===== config.mk =====
export PLATFORM = ihp-sg13g2
export DESIGN_NAME = axi_lite_aw_accept_fifo_flat
export DESIGN_NICKNAME = d
export VERILOG_FILES = /design/src/rtl/axi_lite_aw_accept_fifo_if.sv /design/src/rtl/axi_lite_aw_accept_fifo.sv /design/src/flat_wrapper.sv
export SDC_FILE = /design/constraint.sdc
export NUM_CORES = 1
export LEC_CHECK = 0
export ABC_CLOCK_PERIOD_IN_PS = 1200
export BUFFER_PORTS_ARGS = -buffer_cell sg13g2_buf_2
export CAP_MARGIN = 20
export CORE_MARGIN = 22
export CORE_UTILIZATION = 30
export DETAILED_ROUTE_END_ITERATION = 8
export GPL_ROUTABILITY_DRIVEN = 0
export PLACE_DENSITY = 0.48
export SLEW_MARGIN = 20
export SYNTH_ARGS = -nofsm -noshare
export SYNTH_HDL_FRONTEND = slang
export SYNTH_SLANG_ARGS = --single-unit

===== constraint.sdc =====
create_clock -name clk -period 1.2 [get_ports clk]
set_input_delay 0.12 -clock clk [delete_from_list [all_inputs] [get_ports clk]]
set_output_delay 0.12 -clock clk [all_outputs]
set_load 0.05 [all_outputs]

===== src/rtl/axi_lite_aw_accept_fifo_if.sv =====
// Bundle of the AXI-lite write-address channel and the downstream
// head-of-FIFO port of axi_lite_aw_accept_fifo.
//
// Handshake rule for both pairs (AWVALID/AWREADY and valid_o/ready_i):
// a transfer happens on a rising clk edge where valid and ready are both 1.
// Ready never depends combinationally on valid. Once valid is raised with
// its payload, the payload holds until that transfer occurs.
interface axi_lite_aw_accept_fifo_if #(
  parameter int unsigned DEPTH = 4
);
  localparam int unsigned CW = $clog2(DEPTH + 1);

  // Write-address channel from the master
  logic [31:0]   AWADDR;
  logic          AWVALID;
  logic          AWREADY;

  // Head-of-FIFO presentation to the downstream stage
  logic [31:0]   addr_o;
  logic [1:0]    err_o;
  logic          valid_o;
  logic          ready_i;
  logic [CW-1:0] count_o;

  // The FIFO side of the bundle
  modport slave (
    input  AWADDR, AWVALID, ready_i,
    output AWREADY, addr_o, err_o, valid_o, count_o
  );

  // The master / downstream-consumer side of the bundle
  modport master (
    output AWADDR, AWVALID, ready_i,
    input  AWREADY, addr_o, err_o, valid_o, count_o
  );
endinterface


===== src/rtl/axi_lite_aw_accept_fifo.sv =====
// Slave-side write-address acceptor. It classifies each accepted AWADDR for
// alignment and for window membership. It queues the address and its status
// in a DEPTH-entry FIFO and presents the head entry to the downstream stage.
// Erroneous addresses are still queued so the downstream stage can answer
// them with SLVERR.
module axi_lite_aw_accept_fifo #(
  parameter int unsigned DEPTH       = 4,
  parameter logic [31:0] BASE_ADDR   = 32'h0000_0000,
  parameter logic [31:0] RANGE_BYTES = 32'h0000_1000
) (
  input logic                     clk,
  input logic                     reset,
  axi_lite_aw_accept_fifo_if.slave bus
);

  localparam int unsigned   PW       = (DEPTH > 1) ? $clog2(DEPTH) : 1;
  localparam int unsigned   CW       = $clog2(DEPTH + 1);
  localparam logic [CW-1:0] DEPTH_C  = CW'(DEPTH);
  localparam logic [CW-1:0] CNT_ONE  = CW'(1);
  localparam logic [PW-1:0] PTR_ONE  = PW'(1);
  localparam logic [31:0]   WIN_MASK = ~(RANGE_BYTES - 32'd1);

  logic          reset_q;
  logic [PW-1:0] wr_ptr_q, wr_ptr_d;
  logic [PW-1:0] rd_ptr_q, rd_ptr_d;
  logic [CW-1:0] count_q, count_d;
  logic [31:0]   addr_mem_q [DEPTH];
  logic [1:0]    err_mem_q  [DEPTH];

  logic          full;
  logic          empty;
  logic          aw_ready;
  logic          push;
  logic          pop;
  logic [1:0]    push_err;

  // reset_q keeps AWREADY low for every cycle in which reset was sampled
  // high. Ready then rises exactly one cycle after reset is released.
  always_ff @(posedge clk) begin
    reset_q <= reset;
  end

  // Handshake qualifiers. AWREADY uses registered state only, so it does not
  // see a same-cycle pop. A full FIFO therefore refuses AWVALID for that
  // whole cycle.
  always_comb begin
    full     = (count_q == DEPTH_C);
    empty    = (count_q == '0);
    aw_ready = !reset_q && !full;
    push     = bus.AWVALID && aw_ready;
    pop      = !empty && bus.ready_i;
  end

  // Classify the address being offered. The result is stored only on a push.
  always_comb begin
    push_err    = 2'b00;
    push_err[0] = (bus.AWADDR[1:0] != 2'b00);
    push_err[1] = ((bus.AWADDR & WIN_MASK) != BASE_ADDR);
  end

  // Next-state for pointers and occupancy. Both pointers wrap naturally
  // because DEPTH is a power of two. Push plus pop leaves the count unchanged.
  always_comb begin
    wr_ptr_d = wr_ptr_q;
    rd_ptr_d = rd_ptr_q;
    count_d  = count_q;
    if (push) begin
      wr_ptr_d = wr_ptr_q + PTR_ONE;
    end
    if (pop) begin
      rd_ptr_d = rd_ptr_q + PTR_ONE;
    end
    case ({push, pop})
      2'b10:   count_d = count_q + CNT_ONE;
      2'b01:   count_d = count_q - CNT_ONE;
      default: count_d = count_q;
    endcase
  end

  // Pointer and occupancy registers. Reset discards all stored and in-flight
  // entries.
  always_ff @(posedge clk) begin
    if (reset) begin
      wr_ptr_q <= '0;
      rd_ptr_q <= '0;
      count_q  <= '0;
    end else begin
      wr_ptr_q <= wr_ptr_d;
      rd_ptr_q <= rd_ptr_d;
      count_q  <= count_d;
    end
  end

  // Entry storage. AWADDR is captured only on the handshake edge. Old
  // contents are left in place across reset. They can never become visible,
  // because the outputs are gated by occupancy.
  always_ff @(posedge clk) begin
    if (push && !reset) begin
      addr_mem_q[wr_ptr_q] <= bus.AWADDR;
      err_mem_q[wr_ptr_q]  <= push_err;
    end
  end

  // Outputs come from registered state only. Head data reads as zero while
  // the FIFO is empty, so stale entries never show after a reset.
  assign bus.AWREADY = aw_ready;
  assign bus.valid_o = !empty;
  assign bus.count_o = count_q;
  assign bus.addr_o  = empty ? 32'h0 : addr_mem_q[rd_ptr_q];
  assign bus.err_o   = empty ? 2'b00 : err_mem_q[rd_ptr_q];

  // Occupancy must never exceed the FIFO depth.
  a_count_range : assert property (@(posedge clk) disable iff (reset)
    count_q <= DEPTH_C);

endmodule


===== src/flat_wrapper.sv =====
// flat-port wrapper written by rule: the top's interface ports become plain ports
module axi_lite_aw_accept_fifo_flat 
#(
  parameter int unsigned DEPTH       = 4,
  parameter logic [31:0] BASE_ADDR   = 32'h0000_0000,
  parameter logic [31:0] RANGE_BYTES = 32'h0000_1000
)
  (clk, reset, bus_AWADDR, bus_AWVALID, bus_ready_i, bus_AWREADY, bus_addr_o, bus_err_o, bus_valid_o, bus_count_o);
  axi_lite_aw_accept_fifo_if #(.DEPTH(DEPTH)) bus_i ();
  input logic clk;
  input logic reset;
  input wire logic [$bits(bus_i.AWADDR)-1:0] bus_AWADDR;
  input wire logic [$bits(bus_i.AWVALID)-1:0] bus_AWVALID;
  input wire logic [$bits(bus_i.ready_i)-1:0] bus_ready_i;
  output wire logic [$bits(bus_i.AWREADY)-1:0] bus_AWREADY;
  output wire logic [$bits(bus_i.addr_o)-1:0] bus_addr_o;
  output wire logic [$bits(bus_i.err_o)-1:0] bus_err_o;
  output wire logic [$bits(bus_i.valid_o)-1:0] bus_valid_o;
  output wire logic [$bits(bus_i.count_o)-1:0] bus_count_o;
  assign bus_i.AWADDR = bus_AWADDR;
  assign bus_i.AWVALID = bus_AWVALID;
  assign bus_i.ready_i = bus_ready_i;
  assign bus_AWREADY = bus_i.AWREADY;
  assign bus_addr_o = bus_i.addr_o;
  assign bus_err_o = bus_i.err_o;
  assign bus_valid_o = bus_i.valid_o;
  assign bus_count_o = bus_i.count_o;
  axi_lite_aw_accept_fifo #(.DEPTH(DEPTH), .BASE_ADDR(BASE_ADDR), .RANGE_BYTES(RANGE_BYTES)) u_core (.clk(clk), .reset(reset), .bus(bus_i));
endmodule

==> results.md, run 1 <==
- The first-pass GRT wire length is 36.3 mm.
- The number of global-route vias before repair is 4968.
- The sum of routed wire length over all layers is 23.9 mm.
- Of the cells placed in the final design, the portion with a size suffix greater than 1 is 24.9%.
- The count of antenna diodes in the layout is 0.
- On the final layout, the worst clock skew is 6.40 ps.
- Entering global routing, the biggest net connects 17 pins.
- The final instance area is 17900 um^2.
- The region available for standard cell placement spans 40300 um^2.
- The number of failing setup endpoints in the final timing report is 49.
- The sequential area share after synthesis is 58.7%.
- The worst vdd rail ir drop is 0.0170 V.
- The final reports fail on fanout limit, setup timing.
- The shortest clock period the worst path allows after layout is 1370 ps.
- The largest stage delay on the critical path is 230 ps.
- The number of nets in the layout is 835.
- The slowest stage of the critical path belongs to the cell sg13g2_or3_2.
- The start of the worst register-to-register path is u_core.bus.count_o[1].
- At the placement stage, the worst setup path has a slack of -35.9 ps.
- Walking the worst path, the cells encountered are buf_8 > or3_2 > buf_8 > buf_16 > and2_2 > buf_8.
- Across all register-to-register paths, the minimum setup slack is -20 ps.
- The commonest non-fill, non-tap cell in the layout is sg13g2_tiehi.
- The total of fill cells in the finished design is 2293.
- The die height is 246 um.
- The placed cell area is 14200 um^2.
- The initial antenna violation count came to 0.
- The leftover overflow at the end of global routing is 0.
- The tap cell count is 0.
- In this run the remaining antenna-violating nets after routing total 0.
- For the worst setup path, the data required time is 1080 ps.
- The clock buffer count from CTS is 49.
- The floorplan step set the die width to 246 um.
- Setup repair after global routing could not meet its margin everywhere.
- Once routing completed, OpenROAD measured the worst setup slack at -167 ps.
- The top cell type by area accounts for 58.7% of the synthesized area.
- The average via count per standard cell is 5.41.
- STA classifies the critical path endpoint as an output pin.
- The buffer depth of the longest clock path is 3.
- The fmax is 0.732 GHz.
- For this run, the number of Yosys warnings is 1.
- The count of pins over their slew limit is 0.
- After synthesis, the netlist uses 29 different library cells.
- Power comes to 15.3 mW.
- The largest total area in the synthesized netlist belongs to sg13g2_dfrbpq_1.
- The kind of cell adding the most delay to the critical path is buffers and inverters.
- After detailed routing, the average wire length per cell comes to 29.4 um.
- The source-to-sink clock delay at the later pin of the worst-skew pair is 370 ps.
- The TritonCTS sink count is 146.
- The total global-route track usage is 5.33%.
- The number of I/O pins is 75.
- The cell area that synthesis handed to floorplanning was 12200 um^2.
- Hold is met by 63.1 ps.
- The routed length on Metal2 is 12.8 mm.
- The tightest min-delay check is of the input port to register type.
- The finished layout holds 811 standard cells, fillers aside.
- By area the synthesized netlist is led by sg13g2_dfrbpq_1 59%, sg13g2_mux2_1 20%, sg13g2_mux4_1 11%.
- In this design, the critical path's most frequently occurring cell is sg13g2_buf_8.
- The final period utilization is 114%.
- The slew of the pin with the lowest slew margin is 217 ps.
- Headroom to the max-slew limit came out at 91.3%.
- Compared with the post-synthesis result, the final layout area differs by 46.5%.
- The die covers 60300 um^2.
- After detailed routing, the Metal4 layer carries 121 um of wire.
- The clock-pin slew of the registers on the worst-case setup and hold paths is 30 ps.
- After routing, the total negative slack on setup checks comes to -4670 ps.
- The top cell types in the final layout, fill and taps aside, are 146 x sg13g2_tiehi, 142 x sg13g2_dfrbpq_1, 132 x sg13g2_mux2_1.
- After detailed routing, the number of remaining DRC violations is 0.
- The initial standard-cell utilization of the core is 30.2%.
- The number of H-tree branching levels is 5.
- TritonCTS built the clock tree.
- The run finished, with violations left.
- The post-route core utilization is 44.3%.
- Counting every instance in the synthesized netlist gives 446.
- The startpoint identified for the worst hold timing path is bus_ready_i.
- The count of buffering cells on the critical path with inverters included is 4.
- The max-fanout violation count is 1.
- The cell sitting at the root of the clock tree is a sg13g2_buf_8.
- Dividing total power by cell area gives a power density of 858 nW/um^2.
- The detailed router finished its first iteration with 159 violations.
- Before antenna repair, the detailed router went through 4 iterations.
- The launch point of the critical path is u_core.bus.count_o[0].
- The number of buffers added on ports is 74.
- The HPWL after detailed placement is 17.4 mm.
- Max-cap violations in this run came to 0.
- The hold violation count in the final report is 0.
- The endpoint arrival time on the critical path is 1250 ps.
- Across all layers, the routed design uses 4388 vias.
- After floorplanning, the core was divided into 53 placement rows.
- Averaged over all synthesized cells, the footprint is 27.3 um^2.
- The sum of Metal3 wire segment lengths after detailed routing is 11.0 mm.
- The startpoint-to-endpoint class of the critical path is register to output pin.
- The number of flip-flops and latches in the synthesized netlist is 146.
- The number of placed instances, taps included is 685.
- The leakage power figure is 1570 nW.
- The worst-path maximum fanout is 7.
- The category of the worst setup path launch point is a register.
## tightest hold or removal path, stage by stage
cell and delay [ps]:
sg13g2_buf_2 90, sg13g2_nand3_1 60, sg13g2_xor2_1 70, sg13g2_nor2_1 40
## cell families (layout without fill, tap and decap cells)
family,after synthesis,after routing,synth area share (%)
XOR/XNOR,4,4,0.477
AO/OA/AOI/OAI,13,13,1.16
buffers and inverters,41,261,3.50
multiplexers,166,166,30.3
AND/OR/NAND/NOR,75,75,5.81
other,1,146,0.0596
flip-flops,146,146,58.7
## repair_timing
item | in CTS | in global routing
resized for setup | 106 | 38
setup buffers | 17 | 16
endpoints found under the setup margin | 82 | 164
hold endpoints to repair | 124 | 0
pin swaps | 11 | 7
hold buffers | 31 | 0
## cells in the mapped netlist, drive strengths merged
cell type and number:
tiehi 1, xnor2 2, a21o 1, buf 33, mux4 34, or3 1
a21oi 4, nand4 4, nand2 5, or2 2, and2 34, inv 8
nand3 2, xor2 2, nand2b 4, a22oi 5, mux2 132, dfrbpq 146
nor2 13, nor4 10, o21ai 2, a221oi 1
## path summary, 6_finish.rpt
path | cells after the start | end
min reg2reg | 2 | u_core.err_mem_q[1][1]
min | 4 | u_core.rd_ptr_q[1]
max | 6 | bus_err_o[0]
max reg2reg | 9 | u_core.addr_mem_q[2][7]
## power by group
group / switching, mW / internal [mW]
clock network: 1.75 / 3.98
logic: 0.613 / 1.06
registers: 0.270 / 7.64
total: 2.63 / 12.7
## registers in the layout, indices dropped and copies added, names as in the netlist, named ones only
signal / cells
u_core.bus.count_o: 3
u_core.addr_mem_q: 128
u_core.reset_q: 1
u_core.wr_ptr_q: 2
u_core.rd_ptr_q: 2
u_core.err_mem_q: 8
## cell type report
class	instances	area [um^2]	area share (%)
sequential	146	7160	40.1
inverter	8	43.5	0.244
timing repair buffer	190	3380	18.9
tie	146	1060	5.94
multi-input combinational	258	4630	25.9
clock inverter	14	76.2	0.427
clock buffer	49	1500	8.43
## routing by layer
| layer | track usage [%] | part of all wire, % | vias to the layer above |
|---|---|---|---|
| Metal1 | - | - | 2358 |
| Metal2 | 12.6 | 54 | 1990 |
| Metal3 | 9.04 | 46 | 40 |
| Metal4 | 0 | 0.51 | 0 |
| Metal5 | 0 | 0 | - |
Power figures use the tool's default switching activity.
==> run 2: changes to the inputs <==
--- a/config.mk
+++ b/config.mk
@@ -13,6 +13,7 @@
 export DETAILED_ROUTE_END_ITERATION = 8
 export GPL_ROUTABILITY_DRIVEN = 0
 export PLACE_DENSITY = 0.48
+export SETUP_SLACK_MARGIN = 0.5
 export SLEW_MARGIN = 20
 export SYNTH_ARGS = -nofsm -noshare
 export SYNTH_HDL_FRONTEND = slang
==> run 2 against run 1 <==
Net effect: the run still ends with fanout limit, setup timing unresolved; worst setup slack better by 16 ps; register-to-register slack hardly changed; critical path depth did not move; die area is the same; clock power barely moved; sequential power hardly changed; maximum frequency grew 1.2%; first-iteration DRC count down 15%; sequential share of layout area shrank 1.6 points; clock skew up 0.97 ps; final area increased by 4.3%; critical path type unchanged; critical endpoint is now bus_addr_o[21]; largest cell class unchanged; largest power group unchanged; highest routed layer unchanged.
==> results.md, run 2 (synthesis results as in run 1) <==
- The min-delay analysis places its worst path in the category input port to register.
- The run finished, with violations left.
- The first routing iteration left 135 violations.
- The fraction of power spent switching nets is 17.3%.
- The initial standard-cell utilization of the core is 30.2%.
- The number of max-cap violations is 0.
- The checks that failed: fanout limit, setup timing.
- The area inside the core boundary is 40300 um^2.
- From left edge to right edge, the die measures 246 um.
- The normalized max-slew margin is 88.3%.
- The origin of the worst min-delay path is reset.
- The post-route core utilization is 46.2%.
- Clock tree synthesis found a total of 146 sinks.
- The number of standard-cell rows in the floorplan is 53.
- For the final database, setup skew stands at 7.37 ps.
- The worst setup path is launched from a register.
- For this design the total switching power over the nets is 2.68 mW.
- The die area is 60300 um^2.
- The leakage power figure is 1550 nW.
- The flip-flop count of the largest register after layout is 128.
- In the final layout, the share of cells above drive strength 1 is 29.6%.
- The max-fanout violation count is 1.
- The number of global-route vias before repair is 4974.
- The startpoint-to-endpoint class of the critical path is register to output pin.
- The portion of total power attributed to combinational logic is 11.8%.
- Setup violations remaining at the end of the flow were counted as 61.
- Dividing total power by cell area gives a power density of 831 nW/um^2.
- Before antenna repair, the detailed router went through 4 iterations.
- Summing all placed instances gives a cell area of 14300 um^2.
- The filler cells instantiated in the layout total 2254.
- TritonCTS built the clock tree.
- The initial antenna violation count is 0.
- The area growth from synthesis to layout is 52.8%.
- The first global-routing pass estimated 37.6 mm of wire.
- The repair_antennas step left the layout with diodes totalling 0.
- The source-to-sink clock delay at the later pin of the worst-skew pair is 370 ps.
- The category of the worst setup path capture point is an output pin.
- The start of the worst register-to-register path is u_core.bus.count_o[1].
- The maximum number of pins on one net before global-route repair is 17.
- The post-detailed-route count of antenna-violating nets is 0.
- Counting the buffers created by CTS gives 49.
- The sum of routed wire length over all layers is 24.8 mm.
- The final instance area is 18600 um^2.
- The average detailed-routed wire length per instance is 30.0 um.
- The end of the worst hold path is u_core.err_mem_q[0][1].
- The number of buffers added on ports is 74.
- The data required time of the worst path is 1080 ps.
- The number of cells on the worst reg-to-reg path is 11.
- VDD sags by at most 0.00945 V.
- After detailed routing, the number of vias per cell comes to 5.42.
- The worst-path maximum fanout is 8.
- In the layout the commonest cells are 146 x sg13g2_tiehi, 141 x sg13g2_dfrbpq_1, 132 x sg13g2_mux2_1.
- For this run, the total global-route usage over all layers was measured as 5.50%.
- In the finished design, the share of the clock period the worst path needs comes to 113%.
- The residual DRC count is 0.
- The tree is rooted in a sg13g2_buf_8.
- The hold violation count in the final report is 0.
- The setup TNS is -4520 ps.
- The number of I/O pins is 75.
- The clock passes through at most 3 buffers.
- Leaving out fill and tap cells, the most frequent cell in the layout is sg13g2_tiehi.
- Setup repair after global routing could not meet its margin everywhere.
- At the worst endpoint, the arrival time is 1230 ps.
- During tapcell insertion the tool placed 0 well taps.
- The count of pins over their slew limit is 0.
- The flop-to-flop setup slack is -30 ps.
- The leftover overflow at the end of global routing is 0.
- The number of nets in the layout is 849.
- Summing over every cut layer, the via total after detailed routing is 4470.
- The design internal power is 12.8 mW.
- Along the worst hold path, the cell count comes to 3.
- The part of the total power dissipated in sequential elements is 51.2%.
- Derived from the worst setup path, the maximum achievable clock frequency is 0.740 GHz.
- The number of H-tree branching levels is 5.
- After clock tree synthesis, the clock-pin slew on the worst setup and hold paths is 30 ps.
- Detailed placement ended at an HPWL of 17.6 mm.
- Ranked by flip-flop count, first place goes to u_core.addr_mem_q.
- The routed design could run at a clock period as short as 1350 ps.
- The share of total power dissipated in the clock network is 37.0%.
- The worst reg2reg path endpoint is u_core.addr_mem_q[1][26].
- The setup slack after layout is -151 ps.
- The die is 246 um tall.
- The slew of the pin with the lowest slew margin is 293 ps.
[run 2: final cells by class]
type                       count  area, um^2  area share (%)
clock buffer                  49        1500            8.08
clock inverter                14        76.2           0.409
inverter                       8        43.5           0.234
sequential                   146        7160            38.5
multi-input combinational    258        4710            25.3
timing repair buffer         204        4060            21.8
tie                          146        1060            5.69
[run 2: worst max path at each step]
stage	end	cells after the start	slack, ps	from
2_1_floorplan	u_core.addr_mem_q[2][10]	7	-180	u_core.bus.count_o[1]
5_1_grt	bus_addr_o[23]	6	-250	u_core.bus.count_o[2]
6_report	bus_addr_o[21]	6	-150	u_core.bus.count_o[2]
4_1_cts	bus_addr_o[12]	5	-200	register
3_5_place_dp	u_core.addr_mem_q[1][6]	7	-3	u_core.reset_q
3_3_place_gp	u_core.addr_mem_q[2][27]	6	20	u_core.reset_q
[run 2: power groups by stage]
| stage | sequential, mW | combinational [mW] | clock, mW |
|---|---|---|---|
| finish | 7.92 | 1.82 | 5.73 |
| global route | 7.98 | 1.96 | 6.04 |
| CTS | 7.93 | 1.80 | 5.80 |
| detailed placement | 7.97 | 1.44 | 0 |
| global placement | 7.95 | 1.42 | 0 |
| floorplan | 7.86 | 1.16 | 0 |
[run 2: through the flow]
stage | hold slack (ps) | worst slack (ps) | power (mW) | instances
floorplan | 152 | -180 | 9.02 | 591
global placement | 291 | 23.5 | 9.38 | 685
detailed placement | 294 | -3.12 | 9.42 | 685
CTS | 33.0 | -203 | 15.5 | 805
global route | 46.5 | -255 | 16.0 | 825
finish | 48.7 | -151 | 15.5 | 825
[run 2: worst max-delay path, stage by stage (launching register included)]
cell             delay (ps)
sg13g2_dfrbpq_2         190
sg13g2_buf_8             80
sg13g2_or3_1            200
sg13g2_buf_8            120
sg13g2_buf_8             80
sg13g2_and2_2           100
sg13g2_buf_8             90
[run 2: per-layer routing]
metal	up-vias	global-route usage (%)	wire, um
Metal1	2395	-	-
Metal2	2039	13.4	13600
Metal3	36	9.02	10800
Metal4	0	0	325
Metal5	-	0	0
[run 2: timing repair]
| item | in CTS | in global routing |
|---|---|---|
| setup buffers | 23 | 20 |
| gates cloned | 0 | 0 |
| hold buffers | 34 | 0 |
| hold endpoints to repair | 126 | 0 |
| setup endpoints to repair | 184 | 184 |
| pin swaps | 18 | 11 |
| resized for setup | 166 | 33 |
==> run 3: changes to the inputs <==
--- a/config.mk
+++ b/config.mk
@@ -5,14 +5,15 @@
 export SDC_FILE = /design/constraint.sdc
 export NUM_CORES = 1
 export LEC_CHECK = 0
+export ABC_AREA = 1
 export ABC_CLOCK_PERIOD_IN_PS = 1200
 export BUFFER_PORTS_ARGS = -buffer_cell sg13g2_buf_2
 export CAP_MARGIN = 20
 export CORE_MARGIN = 22
-export CORE_UTILIZATION = 30
+export CORE_UTILIZATION = 35
 export DETAILED_ROUTE_END_ITERATION = 8
 export GPL_ROUTABILITY_DRIVEN = 0
-export PLACE_DENSITY = 0.48
+export PLACE_DENSITY = 0.54
 export SETUP_SLACK_MARGIN = 0.5
 export SLEW_MARGIN = 20
 export SYNTH_ARGS = -nofsm -noshare
==> run 3 against run 2 <==
Net effect: the flow still finishes with violations (fanout limit, setup timing); cell count grew 48%; clock power increased by 0.7%; synthesized cell count is 82% higher; first-iteration DRC count grew 65%; wire length is 13% higher; critical path depth increased by 2; sequential cell count stayed put; power rose by 46%; sequential power rose by 9.8%; maximum frequency increased by 1.8%.
==> results.md, run 3 <==
- The flow ran to the end, but the final reports show violations.
- The final reports fail on fanout limit, setup timing.
- The worst vdd rail ir drop is 0.0189 V.
- sg13g2_dfrbpq_1 is the most common cell in the netlist.
- The hold violation count in the final report came to 0.
- The synthesized design spends more area on one cell type than any other, namely sg13g2_dfrbpq_1.
- The setup slack after layout is -127 ps.
- The area inside the core boundary is 36500 um^2.
- The prevailing post-synth register cell is sg13g2_dfrbpq_1.
- No sink is reached through more buffers than the 3 on the longest clock path.
- The die area is 56300 um^2.
- The TritonCTS sink count is 146.
- Port buffering added 74 buffers.
- The share of post-route cells with drive strength above 1 is 34.8%.
- Measured along the x axis, the die boundary spans 237 um.
- The initial standard-cell utilization of the core is 35.9%.
- The count of pins over their slew limit came to 0.
- In this run the critical register-to-register path is launched from u_core.bus.count_o[0].
- Setup repair after global routing could not meet its margin everywhere.
- Once placement finished, the instance area stood at 15600 um^2.
- Sequential cells were found to cover 54.7% of the synthesized design area.
- The first-pass GRT wire length is 43.1 mm.
- The sum of routed wire length over all layers is 28.1 mm.
- The unique cell type count in the Yosys netlist is 24.
- CTS built an H-tree with a depth of 5.
- For this run the aggregate overflow at the end of global routing stands at 0.
- The fmax is 0.753 GHz.
- The synthesis-to-layout area growth is 66.7%.
- After synthesis the netlist holds a flip-flop and latch count of 146.
- The number of global-route vias before repair is 6561.
- The worst-case reg-to-reg path depth is 11.
- STA classifies the critical path startpoint as a register.
- The endpoint of the most critical setup path is bus_addr_o[22].
- The number of optimization iterations in the first detailed-route pass is 4.
- The flop-to-flop setup slack is -50 ps.
- The library cell used most frequently in the layout, excluding fill and tap cells, is sg13g2_tiehi.
- The count of antenna diodes in the layout is 0.
- The number of failing setup endpoints in the final timing report is 69.
- The power per cell area is 1040 nW/um^2.
- Summed over all nets, the half-perimeter wirelength after detailed placement is 19.1 mm.
- In this run the clock root is driven by a sg13g2_buf_8.
- The final period utilization is 111%.
- Counting flops per register, the top entry is u_core.addr_mem_q.
- The data required time of the worst path is 1080 ps.
- The number of nets in the layout is 1245.
- The shortest clock period the worst path allows after layout is 1330 ps.
- The total global-route track usage is 6.65%.
- The max-fanout violation count was 1.
- The average detailed-routed wire length per instance is 23.0 um.
- Dividing the detail-routed via count by the number of cells gives 5.15.
- The clock network fraction of design power is 25.5%.
- The analysis attributes to net switching a power of 6.03 mW.
- Ranked by total cell area, the synthesized netlist is headed by sg13g2_dfrbpq_1 55%, sg13g2_o21ai_1 9.2%, sg13g2_nand2_1 6.6%.
- The mapped netlist covers 13100 um^2.
- The endpoint identified for the worst register-to-register timing path is u_core.addr_mem_q[3][7].
- In the layout the commonest cells are 146 x sg13g2_tiehi, 141 x sg13g2_dfrbpq_1, 132 x sg13g2_o21ai_1.
- The source-to-sink clock delay at the later pin of the worst-skew pair is 370 ps.
- The DRC violation total after the first TritonRoute iteration is 223.
- In this run the vertical extent of the chip is 237 um.
- Measured against its own limit, the worst slew margin works out to 90.9%.
- Once detail routing completed, the nets flagged for antenna violations numbered 0.
- The category of the worst setup path capture point is an output pin.
- The internal power of the cells totals 16.6 mW.
- After synthesis, the largest area contributor takes up 54.7% of total cell area.
- The path type of the worst min-delay path is input port to register.
- Row generation in the floorplan step produced 50 rows.
- Tap insertion was completed with 0 tapcells.
- The total of fill cells in the finished design is 1845.
- Across the run, the number of max-cap violations was 0.
- The register with the most flip-flops in the layout has 128 of them.
- Summed over all failing endpoints, the final setup total negative slack is -3960 ps.
- The worst-path maximum fanout is 8.
- In this run, CTS created clock tree buffers numbering 49.
- Net switching is 26.7% of the power.
- The part of the total power dissipated in sequential elements is 38.5%.
- The commonest cells after synthesis are 146 x sg13g2_dfrbpq_1, 132 x sg13g2_o21ai_1, 119 x sg13g2_nand2_1.
- Combinational logic burns 36.0% of the power.
- The finished cells cover 21800 um^2.
- The initial antenna violation count is 0.
- The maximum number of pins on one net before global-route repair is 17.
- The slew of the pin with the lowest slew margin is 228 ps.
- The leakage power figure is 1160 nW.
- The average instance in the mapped netlist occupies 16.1 um^2.
- The CTS tree is done.
- The startpoint-to-endpoint class of the critical path is register to output pin.
- For this design the top-level I/O count stands at 75.
- Data arrives at the worst endpoint at 1210 ps.
- The number of warnings reported in the yosys synthesis log is 1.
- The residual DRC count is 0.
- Between clock sinks in the finished design, the worst skew comes to 6.41 ps.
- The clock-pin slew of the registers on the worst-case setup and hold paths is 30 ps.
- Synthesis produced a netlist whose cell count is 812.
- Detailed routing inserted a total of 6294 vias.
-- run 3: cell count changes after synthesis, sizes merged, moves of 34 or more --
cell and delta:
nand2b +67, a21oi +102, mux4 -34, nand3 +38, o21ai +130, nand2 +116, and2 -34, mux2 -130
inv +71
-- run 3: worst max-delay path, stage by stage (launching register included) --
cell	delay, ps
sg13g2_dfrbpq_2	200
sg13g2_inv_4	50
sg13g2_buf_16	80
sg13g2_buf_16	80
sg13g2_buf_16	80
sg13g2_nand2b_1	50
sg13g2_nand3_1	100
sg13g2_a21oi_2	100
sg13g2_buf_8	110
-- run 3: through the flow --
step	cells	power [mW]	hold WS [ps]	util [%]	worst slack, ps
2_1_floorplan	957	12.5	152	-	-92.0
3_3_place_gp	1096	13.9	275	42.9	61.7
3_5_place_dp	1096	14.0	278	42.9	13.7
4_1_cts	1211	22.2	0.312	57.4	-152
5_1_grt	1221	23.5	7.12	59.8	-221
6_report	1221	22.6	23.0	59.8	-127
-- run 3: repair_timing --
item	4_1_cts	5_1_grt
pin swaps	52	22
endpoints found under the hold margin	30	1
endpoints found under the setup margin	184	184
gates resized for setup	352	79
hold buffers	15	1
setup buffers	37	9
-- run 3: how the worst min path moves through the flow --
stage                     depth (start not counted)                      from                       end  slack [ps]
after floorplan                                   0                     reset            u_core.reset_q         150
after detailed placement                          2  u_core.addr_mem_q[0][24]  u_core.addr_mem_q[0][24]         280
after CTS                                         3            bus_AWADDR[16]  u_core.addr_mem_q[3][16]         0.3
after global placement                            2  u_core.addr_mem_q[1][28]  u_core.addr_mem_q[1][28]         280
after global routing                              3            bus_AWADDR[16]  u_core.addr_mem_q[3][16]           7
final                                             3            bus_AWADDR[27]  u_core.addr_mem_q[3][27]          20
-- run 3: area by class of cell --
type / count / area (um^2) / area share, %
Clock buffer: 49 / 1500 / 6.90
Clock inverter: 14 / 76.2 / 0.350
Timing Repair Buffer: 259 / 6270 / 28.7
Tie cell: 146 / 1060 / 4.86
Inverter: 79 / 464 / 2.13
Multi-Input combinational cell: 528 / 5260 / 24.1
Sequential cell: 146 / 7160 / 32.9
-- run 3: power by group through the flow --
stage / clock network (mW) / logic (mW) / registers, mW
floorplan: 0 / 3.88 / 8.66
global placement: 0 / 5.22 / 8.70
detailed placement: 0 / 5.26 / 8.71
CTS: 5.83 / 7.71 / 8.68
global route: 6.07 / 8.67 / 8.80
finish: 5.77 / 8.15 / 8.70
-- run 3: cell families after synthesis --
| group | count (synthesis) | share of synthesized area (%) |
|---|---|---|
| AO/OA/AOI/OAI | 238 | 17.8 |
| flip-flops | 146 | 54.7 |
| buffers and inverters | 137 | 9.16 |
| XOR/XNOR | 1 | 0.111 |
| multiplexers | 2 | 0.278 |
| other | 1 | 0.0555 |
| AND/OR/NAND/NOR | 287 | 17.9 |
-- run 3: routing by layer --
metal,vias up,GRT usage (%),wire length [um]
Metal2,2779,16.3,15700
Metal1,3454,-,-
Metal3,61,10.9,12200
Metal5,-,0,0
Metal4,0,0.0394,279
